**src/rtl/pc_seq_pkg.sv**
```systemverilog
// Shared types and constants for the program-counter sequencer.
package pc_seq_pkg;

  // Sequencer control states.
  typedef enum logic [1:0] {
    IDLE   = 2'd0,
    RUN    = 2'd1,
    HALTED = 2'd2
  } state_e;

  // Default byte increment per sequential instruction.
  localparam logic [31:0] PC_STEP = 32'd4;

  // Largest instruction number that maps onto a 32-bit word address.
  localparam logic [31:0] MAX_TARGET = 32'h4000_0000;

endpackage : pc_seq_pkg

```
**src/rtl/num_to_pc.sv**
```systemverilog
// Converts a 1-based instruction number into a word byte address and
// flags whether that number lies inside the addressable range.
module num_to_pc
  import pc_seq_pkg::*;
(
  input  logic [31:0] target_num_i,
  output logic [31:0] target_pc_o,
  output logic        target_ok_o
);

  // Inverse of instr = pc/4 + 1; numbers 0 and above MAX_TARGET are rejected.
  always_comb begin
    target_pc_o = (target_num_i - 32'd1) << 2;
    target_ok_o = (target_num_i != 32'd0) && (target_num_i <= MAX_TARGET);
  end

endmodule : num_to_pc

```
**src/rtl/pc_sequencer.sv**
```systemverilog
// Program-counter sequencer: IDLE/RUN/HALTED control with stall, jump to
// instruction number, run-cycle counting and a rejected-jump pulse.
module pc_sequencer #(
  parameter logic [31:0] RESET_PC = 32'h0000_0000,  // must be word-aligned
  parameter logic [31:0] PC_STEP  = pc_seq_pkg::PC_STEP
) (
  input  logic        Clk,
  input  logic        Rst,
  input  logic        Start,
  input  logic        Stall,
  input  logic        Halt,
  input  logic        LoadEn,
  input  logic [31:0] TargetNum,
  output logic [31:0] PCOut,
  output logic [31:0] InstrNum,
  output logic [31:0] CycleCount,
  output logic        Running,
  output logic        Halted,
  output logic        BadTarget
);

  import pc_seq_pkg::*;

  localparam logic [31:0] RESET_INSTR = (RESET_PC >> 2) + 32'd1;

  state_e      state_q;
  logic [31:0] pc_q;
  logic [31:0] instr_q;
  logic [31:0] cycle_q;
  logic        running_q;
  logic        halted_q;
  logic        bad_q;

  logic [31:0] pc_inc_d;
  logic [31:0] instr_inc_d;
  logic [31:0] target_pc;
  logic        target_ok;

  num_to_pc u_num_to_pc (
    .target_num_i (TargetNum),
    .target_pc_o  (target_pc),
    .target_ok_o  (target_ok)
  );

  // Sequential successors; InstrNum wraps to 1 together with the PC wrap to 0.
  always_comb begin
    pc_inc_d    = pc_q + PC_STEP;
    instr_inc_d = (instr_q == MAX_TARGET) ? 32'd1 : instr_q + 32'd1;
  end

  // Control FSM with PC, counter and registered status outputs.
  // NOTE: every register here uses <= so all of them see pre-edge values of each other.
  always_ff @(posedge Clk) begin
    if (!Rst) begin
      state_q   <= IDLE;
      pc_q      <= RESET_PC;
      instr_q   <= RESET_INSTR;
      cycle_q   <= 32'd0;
      running_q <= 1'b0;
      halted_q  <= 1'b0;
      bad_q     <= 1'b0;
    end else begin
      bad_q <= 1'b0;
      unique case (state_q)
        IDLE: begin
          if (Start) begin
            state_q   <= RUN;
            running_q <= 1'b1;
          end
        end
        RUN: begin
          cycle_q <= cycle_q + 32'd1;
          if (Halt) begin
            state_q   <= HALTED;
            running_q <= 1'b0;
            halted_q  <= 1'b1;
          end else if (LoadEn && target_ok) begin
            pc_q    <= target_pc;
            instr_q <= TargetNum;
          end else begin
            // A rejected load falls through to the stall/increment rule.
            if (LoadEn) bad_q <= 1'b1;
            if (!Stall) begin
              pc_q    <= pc_inc_d;
              instr_q <= instr_inc_d;
            end
          end
        end
        HALTED: begin
          // Resume semantics: PC and counters are left untouched.
          if (Start) begin
            state_q  <= IDLE;
            halted_q <= 1'b0;
          end
        end
        default: begin
          state_q   <= IDLE;
          running_q <= 1'b0;
          halted_q  <= 1'b0;
        end
      endcase
    end
  end

  assign PCOut      = pc_q;
  assign InstrNum   = instr_q;
  assign CycleCount = cycle_q;
  assign Running    = running_q;
  assign Halted     = halted_q;
  assign BadTarget  = bad_q;

endmodule : pc_sequencer

```
**config.mk**
```make
export PLATFORM = ihp-sg13g2
export DESIGN_NAME = pc_sequencer
export DESIGN_NICKNAME = d
export VERILOG_FILES = /design/src/rtl/pc_seq_pkg.sv /design/src/rtl/num_to_pc.sv /design/src/rtl/pc_sequencer.sv
export SDC_FILE = /design/constraint.sdc
export NUM_CORES = 1
export LEC_CHECK = 0
export ABC_AREA = 0
export BUFFER_PORTS_ARGS = -buffer_cell sg13g2_buf_1
export CORE_UTILIZATION = 41
export CTS_CLUSTER_DIAMETER = 30
export CTS_CLUSTER_SIZE = 4
export DETAILED_ROUTE_END_ITERATION = 8
export PLACE_DENSITY_LB_ADDON = 0.2
export SYNTH_ARGS = -nofsm -noshare
export SYNTH_HDL_FRONTEND = slang
export SYNTH_SLANG_ARGS = --single-unit
```
**constraint.sdc**
```tcl
create_clock -name Clk -period 2.2 [get_ports Clk]
set_input_delay 0.44 -clock Clk [delete_from_list [all_inputs] [get_ports Clk]]
set_output_delay 0.44 -clock Clk [all_outputs]
set_load 0.02 [all_outputs]
```
-- After elaboration in Yosys (flattened, before gate mapping)
Cells that the tools add are included.
Widths: inputs -> output; s select.
- add/sub/neg operators: 4
- $lt $le $gt $ge: 1
- equality and inequality tests: 7
- multiplexer cells: 16
- bitwise operators: 5
- reductions and logical operators: 9
- operators with widths (operator ; count):
    $mux 32 ; 5
    $add 32x1->32 const B ; 2
    $add 32x3->32 const B ; 1
    $eq 32x31->1 const B ; 1
    $le 32x31->1 const B ; 1
    $reduce_bool 32->1 ; 1
    $sub 30x1->30 const B ; 1
    $reduce_and 3->1 ; 4
    $mux 2 ; 3
    $ne 2x2->1 const B ; 3
    $pmux 1 s3 ; 2
    $pmux 2 s3 ; 1
    $mux 1 ; 5
    $not 1->1 ; 5
    $reduce_or 4->1 ; 1
    $eq 2x1->1 const B ; 1
    $eq 2x2->1 const B ; 1
    $logic_and 1x1->1 ; 2
    $logic_not 2->1 ; 1
    $ne 2x1->1 const B ; 1
- register bits after elaboration: 101
- bits of input ports: 38
- output and inout port bits: 99
- word-level logic and storage cells: 49

-- Longest topological paths before layout
Gate-level depths: netlist of the first run.
- word-level depth: 5
- gate-level depth with buffers: 12
- mapped depth without buffers: 7

-- Modules after synthesis
A second synthesis of the first run with hierarchy kept.
- cells, all modules: 822
- area, all modules: 11988.5 um2
- modules (own cells, without submodules) (module ; times used ; cells an instance ; area each (um2) ; seq. area each (um2)):
    pc_sequencer ; 1 ; 743 ; 11055.9 ; 4947.9
    num_to_pc ; 1 ; 79 ; 932.6 ; 0.0

-- Worst setup path before layout of the first run
No wires, ideal clock.
- path type: input-to-reg
- start point: in TargetNum[6]
- end point: reg pc_q[24], in the netlist PCOut[24]
- library setup time: 0.126 ns
- data arrival time: 1.870 ns
- data required time: 2.074 ns
- slack: 0.204 ns
- stages on the path: 10
- path buffers: 3
- cell sequence: buf_4 > or4_1 > or4_1 > nor4_2 > mux2_2 > buf_8 > buf_8 > nor4_1 > o21ai_1 > a21oi_1
- cells in the longest elaborated chain, start to end: 5
- elaborated cells on any way between the ends: 8
- classes of those cells: add/sub: 1; order compare: 1; eq/ne: 1; mux: 1; reduce/logical: 4
- RTL lines (what ; RTL line ; RTL):
    start, declared ; pc_sequencer.sv:13 ; input logic [31:0] TargetNum,
    $le 32x31->1 / $reduce_bool 32->1 (equally long branches) ; num_to_pc.sv:14 ; target_ok_o = (target_num_i != 32'd0) && (target_num_i <= MAX_TARGET);
    $logic_and 1x1->1 ; num_to_pc.sv:14 ;
    $logic_and 1x1->1 ; pc_sequencer.sv:77 ; end else if (LoadEn && target_ok) begin
    $ne 2x1->1 (no line) ; - ;
    $reduce_and 3->1 (no line) ; - ;
    end signal, assigned ; pc_sequencer.sv:78 ; pc_q <= target_pc;
    end signal, assigned ; pc_sequencer.sv:84 ; pc_q <= pc_inc_d;
    end, declared ; pc_sequencer.sv:27 ; logic [31:0] pc_q;
Parallel ways exist; a longest one is shown, timed or not.
A chain may end at the register's enable or synchronous reset.

-- Final worst setup path of the first run
- start point: in TargetNum[15]
- end point: reg pc_q[13], in the netlist PCOut[13]
- cells in the longest elaborated chain, start to end: 5
- elaborated cells on any way between the ends: 7
- classes of those cells: order compare: 1; eq/ne: 1; mux: 1; reduce/logical: 4
- RTL lines (what ; RTL line):
    $le 32x31->1 / $reduce_bool 32->1 (equally long branches) ; num_to_pc.sv:14
    $logic_and 1x1->1 (*) ; num_to_pc.sv:14
    $logic_and 1x1->1 (*) ; pc_sequencer.sv:77
    $ne 2x1->1 (no line) ; -
    $reduce_and 3->1 (no line) ; -
Mark *: on every way between the ends. The rest lies on a longest branch, timed or not.

==> flow_summary.json, run 1 <==
{
  "crit_arrival_ns": 2.07,
  "drv_fanout": 1,
  "power_uw": 4460,
  "synthTopCellsByArea": "dfrbpq_1 (39%), o21ai_1 (7.5%), nor2_1 (5.6%), a21oi_1 (4.2%), nor3_1 (4.1%)",
  "synthTopCellsByCount": "o21ai_1 (101), dfrbpq_1 (99), nor2_1 (95)",
  "hold_depth": 2,
  "max-vdd-ir-drop_uv": 6110,
  "design_area_um2": 14900,
  "fin_crit_ns": 1.91,
  "yosys.area_share.xor_xnor_pct": 6.15,
  "ys_types": 36,
  "power.leakage_uw": 0.952,
  "setup_slack_ns": 0.293,
  "yosys_warnings": 1,
  "cts_inserted_buffers": 17,
  "port_buffers": 134,
  "setup_violations": 0,
  "pin_count": 137,
  "drc": 0,
  "design.core.area_um2": 29400,
  "dpl_cell_area_um2": 14100,
  "synth_area_um2": 12300,
  "gp_congestion": 0.510,
  "grt_pass1_wl_um": 47400,
  "clock.fmax_mhz": 524,
  "p_per_area_nw_per_um2": 300,
  "fp.dieArea_um2": 43300,
  "synth_top_flop_cell": "dfrbpq_1",
  "synthMuxAreaShare_pct": 0.754,
  "synth_largest_area_cell": "dfrbpq_1",
  "cts_root_buf": "buf_8",
  "critPathMaxStageDelay_ns": 0.30,
  "drive_above_1_share_pct": 4.60,
  "drt_first_pass_iters": 5,
  "finalSetupTns_ns": 0,
  "postRouteAntennaNets": 0,
  "slowest_stage": "mux2_2",
  "h-tree-depth": 4,
  "fin_nets": 1178,
  "drv_cap": 0,
  "worstPathMaxFanout": 8,
  "initial_core_util_pct": 41.8,
  "antenna_found_initial": 0,
  "status": "finished, violations left",
  "worst_hold_path_type": "reg2reg",
  "syn_inst": 860,
  "insertion_delay_ns": 0.30,
  "cts_setup_buffers": 0,
  "drt-total-wl_um": 31100,
  "routed_via_density": 5.93,
  "report.final.slew_viol_count": 0,
  "tightest_slew_ns": 0.402,
  "place_hpwl_um": 25000,
  "synth.top_cell.area_share_pct": 39.5,
  "synth_most_common_cell": "o21ai_1",
  "ys_seq_area_share_pct": 39.5,
  "max-slew-margin-rel_pct": 84.0,
  "worstPathRequired_ns": 2.36,
  "startpoint_type": "input pin",
  "overflow": 0,
  "cp_cell_sequence": "buf_1 > nor4_1 > nand4_1 > nor4_2 > mux2_2 > nand2_2 > buf_1 > nor3_1 > nor4_1",
  "fin_skew_ns": 0.00696,
  "finalCritPeriodShare_pct": 86.7,
  "die_height_um": 208,
  "grt_max_degree": 17,
  "worstSetupPathType": "in2reg",
  "vias": 6830,
  "critPathCaptureType": "flop",
  "cts_hold_buf": 0,
  "rsz0062_at_grt": "false",
  "wire_per_inst_um": 27.0,
  "violations": "max-fanout violations",
  "synth_comb_area_leader": "simple AND/OR/NAND/NOR gates",
  "tritoncts": "built",
  "syn_avg_cell_area_um2": 14.3,
  "clk_pin_slew_ns": 0.03,
  "final-hold-violation-count": 0,
  "grt_pass1_vias": 6922,
  "pre_cts_slack_ns": 0.0249,
  "postCtsResizedCells": 0,
  "synth-compound-area-share_pct": 14.3,
  "worst-r2r-cell-count": 8,
  "yosys.area_share.simple_pct": 31.3,
  "clockBufferDepth": 2,
  "area_growth_pct": 21.2,
  "clock_sinks": 99,
  "track_usage_pct": 9.59,
  "nWellTaps": 0,
  "drt_iter0_markers": 407,
  "yosys_register_bits": 99,
  "antennaDiodeCount": 0,
  "rows": 45,
  "dieWidth_um": 208
}
per-stage QoR:
step                util, %  hold slack, ns  instances
detailed placement     47.9           0.301       1121
global route           50.6           0.316       1151
finish                 50.6           0.312       1151
CTS                    50.6           0.307       1151
floorplan                 -           0.337        959
global placement       47.9           0.299       1121
final cells by class:
class                      count  area [µm²]
clock buffer                  17         749
clock inverter                13        70.8
fill                        1819       14500
inverter                      27         149
multi-input combinational    653        6450
sequential                    99        4850
tie                          101         733
timing repair buffer         241        1880
report_power, final:
part	total [µW]	internal (µW)	switching (µW)
sequential	2480	2460	16.5
clock	1700	1110	596
combinational	278	87.6	190
total	4460	3660	803
registers in the layout (all words and copies together), names as in the netlist:
| name | cells |
|---|---|
| InstrNum | 32 |
| CycleCount | 32 |
| BadTarget | 1 |
| Running | 1 |
| state_q | 2 |
| PCOut | 30 |
| Halted | 1 |
critical path: cells and delay by family:
family | cells | cell delay [ns]
simple gates | 6 | 1.02
mux | 1 | 0.30
buf+inv | 2 | 0.28
per-layer routing:
layer	vias to the layer above	wire length [µm]	GRT usage, %
Metal5	-	9	0
Metal4	2	731	0.0102
Metal3	140	14900	16.5
Metal1	3570	-	-
Metal2	3118	15500	22.3
final timing paths:
path / endpoint / slack [ns] / startpoint
worst max register to register: InstrNum[3] / 0.41 / state_q[0]
worst min-delay path: PCOut[31] / 0.31 / PCOut[31]
worst max-delay path: PCOut[13] / 0.29 / TargetNum[15]
worst min register to register: PCOut[31] / 0.31 / PCOut[31]
logic make-up (layout without fill, tap and decap cells):
logic type      after synthesis  after routing
compound gates              184            184
xor+xnor                     52             52
buf+inv                     106            298
flops                        99             99
mux                           5              5
other cells                   2            101
simple gates                412            412
layout by cell type, fill, tap and decap left out, types with 5 or more instances in the layout:
cell      Yosys  final
nor4_1       28     28
or4_1         6      6
tiehi         1     99
inv_1        26     39
a21o_1       12     12
o21ai_1     101    101
buf_16        0     16
a22oi_1       8      8
buf_4         7      8
nand2_1      48     48
or2_1        10     10
nand2b_1     13     13
nand3b_1      5      5
and4_1       15     15
dfrbpq_1     99     99
buf_2        24     14
nor3_1       56     56
xor2_1       27     27
and2_1       25     25
nor2b_1      11     11
buf_1        39    216
nand4_1      31     31
nand3_1      46     46
xnor2_1      25     25
a21oi_1      57     57
a221oi_1      6      6
nor2_1       95     95
and3_1       10     10
(Power assumes the default switching activity.)
==> run 2: changes to the inputs <==
==> constraint.sdc (replaced) <==
create_clock -name Clk -period 2.2 [get_ports Clk]
set_input_delay 0.33 -clock Clk [delete_from_list [all_inputs] [get_ports Clk]]
set_output_delay 0.33 -clock Clk [all_outputs]
set_load 0.02 [all_outputs]
==> flow_summary.json, run 2 (synthesized netlist as in run 1, its figures left out) <==
{
  "crit_top_cell": "buf_1",
  "gp_congestion": 0.512,
  "violations": "max-fanout violations",
  "ff2ff_setup_slack_ns": 0.33,
  "critPathCaptureType": "flop",
  "h-tree-depth": 4,
  "crit_arrival_ns": 2.11,
  "design.core.area_um2": 29400,
  "clock_sinks": 99,
  "wire_per_inst_um": 26.9,
  "startpoint_type": "input pin",
  "grt_pass1_vias": 7040,
  "track_usage_pct": 9.55,
  "fin_skew_ns": 0.00332,
  "clk_pin_slew_ns": 0.03,
  "clockBufferDepth": 2,
  "pre_cts_slack_ns": -0.0108,
  "power.leakage_uw": 0.959,
  "drv_fanout": 1,
  "worstSetupPathType": "in2reg",
  "grt_pass1_wl_um": 47500,
  "cts_hold_buf": 0,
  "drive_above_1_share_pct": 4.39,
  "finalCritPeriodShare_pct": 89.0,
  "fin_crit_ns": 1.96,
  "fin_nets": 1167,
  "p_per_area_nw_per_um2": 299,
  "antennaDiodeCount": 0,
  "antenna_found_initial": 0,
  "area_growth_pct": 20.4,
  "max-vdd-ir-drop_uv": 16700,
  "final_common_cell": "buf_1",
  "initial_core_util_pct": 41.8,
  "cp_cell_sequence": "buf_1 > nor4_1 > nand4_1 > buf_1 > nor3_1 > mux2_1 > nand2_1 > buf_1 > a21o_1 > a221oi_1",
  "vias": 6861,
  "rsz0062_at_grt": "false",
  "r2r_start": "state_q[0]",
  "cts_setup_buffers": 0,
  "drt_iter0_markers": 427,
  "r2r_end": "InstrNum[25]",
  "dieWidth_um": 208,
  "overflow": 0,
  "final_cell_mix": "buf_1 (208), o21ai_1 (101), dfrbpq_1 (99), tiehi (99), nor2_1 (95)",
  "slowest_stage": "nand4_1",
  "cts_root_buf": "buf_8",
  "startpoint": "TargetNum[20]",
  "port_buffers": 134,
  "nWellTaps": 0,
  "postRouteAntennaNets": 0,
  "place_hpwl_um": 24700,
  "pin_count": 137,
  "fp.dieArea_um2": 43300,
  "drc": 0,
  "cp_top_family": "simple AND/OR/NAND/NOR gates",
  "drt-total-wl_um": 30700,
  "critical_path_buf_inv_count": 3,
  "worst_hold_path_type": "in2reg",
  "whs_ns": 0.229,
  "worst_hold_startpoint": "LoadEn",
  "worstPathRequired_ns": 2.36,
  "max-slew-margin-rel_pct": 83.6,
  "status": "finished, violations left",
  "cts_inserted_buffers": 17,
  "rows": 45,
  "tightest_slew_ns": 0.411,
  "worstPathMaxFanout": 7,
  "insertion_delay_ns": 0.30,
  "final-hold-violation-count": 0,
  "grt_max_degree": 17,
  "postCtsResizedCells": 0,
  "crit_cells": 10,
  "routed_via_density": 6.02,
  "tritoncts": "built",
  "crit_end": "InstrNum[25]",
  "critPathMaxStageDelay_ns": 0.25,
  "report.final.slew_viol_count": 0,
  "setup_violations": 0,
  "worst-r2r-cell-count": 7,
  "drt_first_pass_iters": 5,
  "die_height_um": 208,
  "drv_cap": 0,
  "setup_slack_ns": 0.243,
  "clock.fmax_mhz": 511
}
==> run 2: changes by cell type in the layout (fill, tap and decap cells not counted) <==
| cell | change |
|---|---|
| buf_1 | -8 |
| buf_4 | -3 |
==> run 2: where the power goes <==
group / switching, µW / internal, µW
sequential: 16.5 / 2460
clock: 569 / 1110
combinational: 189 / 84.2
==> run 2: how the worst min path moves through the flow <==
stage          slack, ns  cells past startpoint        end
2_1_floorplan       0.34                      2  PCOut[21]
3_3_place_gp        0.30                      2  PCOut[31]
3_5_place_dp        0.30                      2  PCOut[28]
4_1_cts             0.21                      2  BadTarget
5_1_grt             0.21                      2  BadTarget
6_report            0.23                      2  BadTarget
==> run 2: metal layers <==
metal	global-route usage, %	wire (µm)	vias up
Metal1	-	-	3549
Metal2	23.1	15400	3104
Metal3	15.7	14200	206
Metal4	0.123	1060	2
Metal5	0	10	-
==> run 2: worst reg2reg max path, stage by stage, from the launching register on <==
cell,delay (ns)
dfrbpq_1,0.22
nor2b_1,0.18
buf_1,0.22
nor2b_1,0.36
nand2_1,0.25
buf_1,0.23
a21o_1,0.16
a221oi_1,0.11
==> run 2: final cells by class <==
| type | instances | area (µm²) |
|---|---|---|
| Inverter | 27 | 149 |
| Fill cell | 1805 | 14600 |
| Clock buffer | 17 | 749 |
| Tie cell | 101 | 733 |
| Clock inverter | 13 | 70.8 |
| Sequential cell | 99 | 4850 |
| Multi-Input combinational cell | 653 | 6450 |
| Timing Repair Buffer | 230 | 1780 |
==> run 2: through the flow <==
stage          area [µm²]  util [%]  std cells  setup TNS (ns)  total power, µW
2_1_floorplan       13000         -        959               0             2670
3_3_place_gp        14000      47.5       1110               0             2770
3_5_place_dp        14000      47.5       1110         -0.0108             2770
4_1_cts             14800      50.3       1140               0             4460
5_1_grt             14800      50.3       1140               0             4560
6_report            14800      50.3       1140               0             4430
==> run 3: changes to the inputs <==
--- a/config.mk
+++ b/config.mk
@@ -14,4 +14,5 @@
 export PLACE_DENSITY_LB_ADDON = 0.2
 export SYNTH_ARGS = -nofsm -noshare
 export SYNTH_HDL_FRONTEND = slang
+export SYNTH_HIERARCHICAL = 1
 export SYNTH_SLANG_ARGS = --single-unit
==> flow_summary.json, run 3 <==
{
  "ys_types": 36,
  "whs_ns": 0.239,
  "port_buffers": 136,
  "pin_count": 137,
  "nWellTaps": 0,
  "power_uw": 4520,
  "rsz0062_at_grt": "false",
  "synth_area_um2": 12000,
  "synthTopCellsByArea": "dfrbpq_1 (41%), o21ai_1 (6.1%), nor2_1 (5.8%), xor2_1 (3.9%), nand2_1 (3.5%)",
  "dpl_cell_area_um2": 14200,
  "place_hpwl_um": 23600,
  "synth_largest_area_cell": "dfrbpq_1",
  "fin_util_pct": 53.1,
  "ys_seq_area_share_pct": 41.3,
  "design_area_um2": 15000,
  "drive_above_1_share_pct": 5.19,
  "syn_inst": 822,
  "sw_frac_of_total_pct": 17.4,
  "synth_top_flop_cell": "dfrbpq_1",
  "drt_iter0_markers": 383,
  "cts_inserted_buffers": 17,
  "final_cells": 1136,
  "worstSetupPathType": "in2reg",
  "synth.top_cell.area_share_pct": 41.3,
  "cts_hold_buf": 0,
  "drt-total-wl_um": 29400,
  "final_common_cell": "buf_1",
  "report.final.slew_viol_count": 0,
  "fp.dieArea_um2": 42400,
  "seqCellArea_um2": 4950,
  "design.core.area_um2": 28300,
  "internal-power_uw": 3730,
  "violations": "max-fanout violations",
  "critPathCaptureType": "flop",
  "p_switching_uw": 784,
  "grt_pass1_wl_um": 45100,
  "power.leakage_uw": 0.883,
  "dp.cells": 1108,
  "worstPathMaxFanout": 6,
  "insertion_delay_ns": 0.30,
  "worstPathRequired_ns": 2.36,
  "p_per_area_nw_per_um2": 300,
  "tightest_slew_ns": 0.354,
  "postRouteAntennaNets": 0,
  "worst_hold_path_type": "in2reg",
  "multi_input_area_um2": 6340,
  "initial_core_util_pct": 42.3,
  "cp_top_family": "simple AND/OR/NAND/NOR gates",
  "grt_pass1_vias": 6708,
  "clockBufferDepth": 2,
  "yosys_warnings": 4,
  "crit_arrival_ns": 2.13,
  "max-vdd-ir-drop_uv": 14700,
  "synth_most_common_cell": "dfrbpq_1",
  "clk_pin_slew_ns": 0.03,
  "wire_per_inst_um": 25.9,
  "die_height_um": 206,
  "drv_cap": 0,
  "slowest_stage": "nor4_1",
  "final-hold-violation-count": 0,
  "cts_setup_buffers": 0,
  "drt_first_pass_iters": 4,
  "gp_congestion": 0.486,
  "setup_violations": 0,
  "startpoint_type": "input pin",
  "syn_avg_cell_area_um2": 14.6,
  "max-slew-margin-rel_pct": 85.9,
  "clock_sinks": 101,
  "critical_path_buf_inv_count": 4,
  "grt_max_degree": 17,
  "overflow": 0,
  "p_comb_share_pct": 6.5,
  "drc": 0,
  "postCtsResizedCells": 0,
  "yosys_register_bits": 101,
  "area_growth_pct": 25.4,
  "drv_fanout": 1,
  "fillCellCount": 1705,
  "cts_root_buf": "buf_8",
  "h-tree-depth": 4,
  "seq_power_share_pct": 56.2,
  "finalCritPeriodShare_pct": 89.6,
  "antenna_found_initial": 0,
  "cp_cell_sequence": "buf_1 > nor4_1 > buf_2 > nand4_1 > nor3_1 > xor2_1 > nor2_1 > nand2_1 > buf_1 > nand2b_1 > nor3_1 > buf_4 > nor2b_1 > a221oi_1 > a21oi_1",
  "tritoncts": "built",
  "status": "finished, violations left",
  "routed_via_density": 5.83,
  "fin_nets": 1165,
  "fin_skew_ns": 0.00657,
  "final_cell_mix": "buf_1 (222), dfrbpq_1 (101), tiehi (101)",
  "p_clk_share_pct": 37.3,
  "track_usage_pct": 9.25,
  "vias": 6628,
  "dieWidth_um": 206,
  "fin_crit_ns": 1.97,
  "synthTopCellsByCount": "dfrbpq_1 (101), nor2_1 (96), o21ai_1 (80)",
  "rows": 44,
  "clock.fmax_mhz": 507,
  "critPathMaxStageDelay_ns": 0.17,
  "antennaDiodeCount": 0
}
-- run 3: per-stage QoR --
| stage | setup WS, ns | TNS, ns |
|---|---|---|
| 2_1_floorplan | 0.190 | 0 |
| 3_3_place_gp | -0.0234 | -0.126 |
| 3_5_place_dp | -0.0290 | -0.146 |
| 4_1_cts | 0.263 | 0 |
| 5_1_grt | 0.0350 | 0 |
| 6_report | 0.229 | 0 |
-- run 3: cell families (layout without fill, tap and decap cells) --
| family | count (synthesis) | in the layout | share of synthesized area [%] |
|---|---|---|---|
| buffers and inverters | 91 | 304 | 5.71 |
| multiplexers | 3 | 3 | 0.454 |
| AND/OR/NAND/NOR | 383 | 383 | 30.0 |
| AO/OA/AOI/OAI | 187 | 187 | 15.8 |
| XOR/XNOR | 55 | 55 | 6.66 |
| other | 2 | 103 | 0.121 |
| flip-flops | 101 | 101 | 41.3 |
-- run 3: power groups by stage --
stage	Sequential [µW]	Clock, µW	Combinational (µW)
2_1_floorplan	2570	0	151
3_3_place_gp	2560	0	291
3_5_place_dp	2560	0	291
4_1_cts	2540	1720	292
5_1_grt	2540	1780	328
6_report	2540	1680	294
-- run 3: area by class of cell --
cell class | instances | area share [%]
clock buffers | 17 | 4.98
clock inverters | 11 | 0.398
inverters | 26 | 0.941
multi-input cells | 628 | 42.2
flip-flops and latches | 101 | 32.9
tie cells | 103 | 4.97
repair buffers | 250 | 13.6
-- run 3: layer usage --
| metal | up-vias | wire length, µm | track usage [%] |
|---|---|---|---|
| Metal2 | 2957 | 15500 | 22.7 |
| Metal3 | 160 | 13000 | 14.8 |
| Metal5 | - | 12 | 0 |
| Metal4 | 4 | 897 | 0.241 |
| Metal1 | 3507 | - | - |
-- run 3: path summary, 6_finish.rpt --
| kind | start | endpoint | slack [ns] | cells after the start |
|---|---|---|---|---|
| max | TargetNum[18] | InstrNum[31] | 0.23 | 15 |
| min | Halt | BadTarget | 0.24 | 2 |
| max reg2reg | state_q[1] | CycleCount[28] | 0.46 | 7 |
| min reg2reg | PCOut[0] | PCOut[0] | 0.30 | 2 |
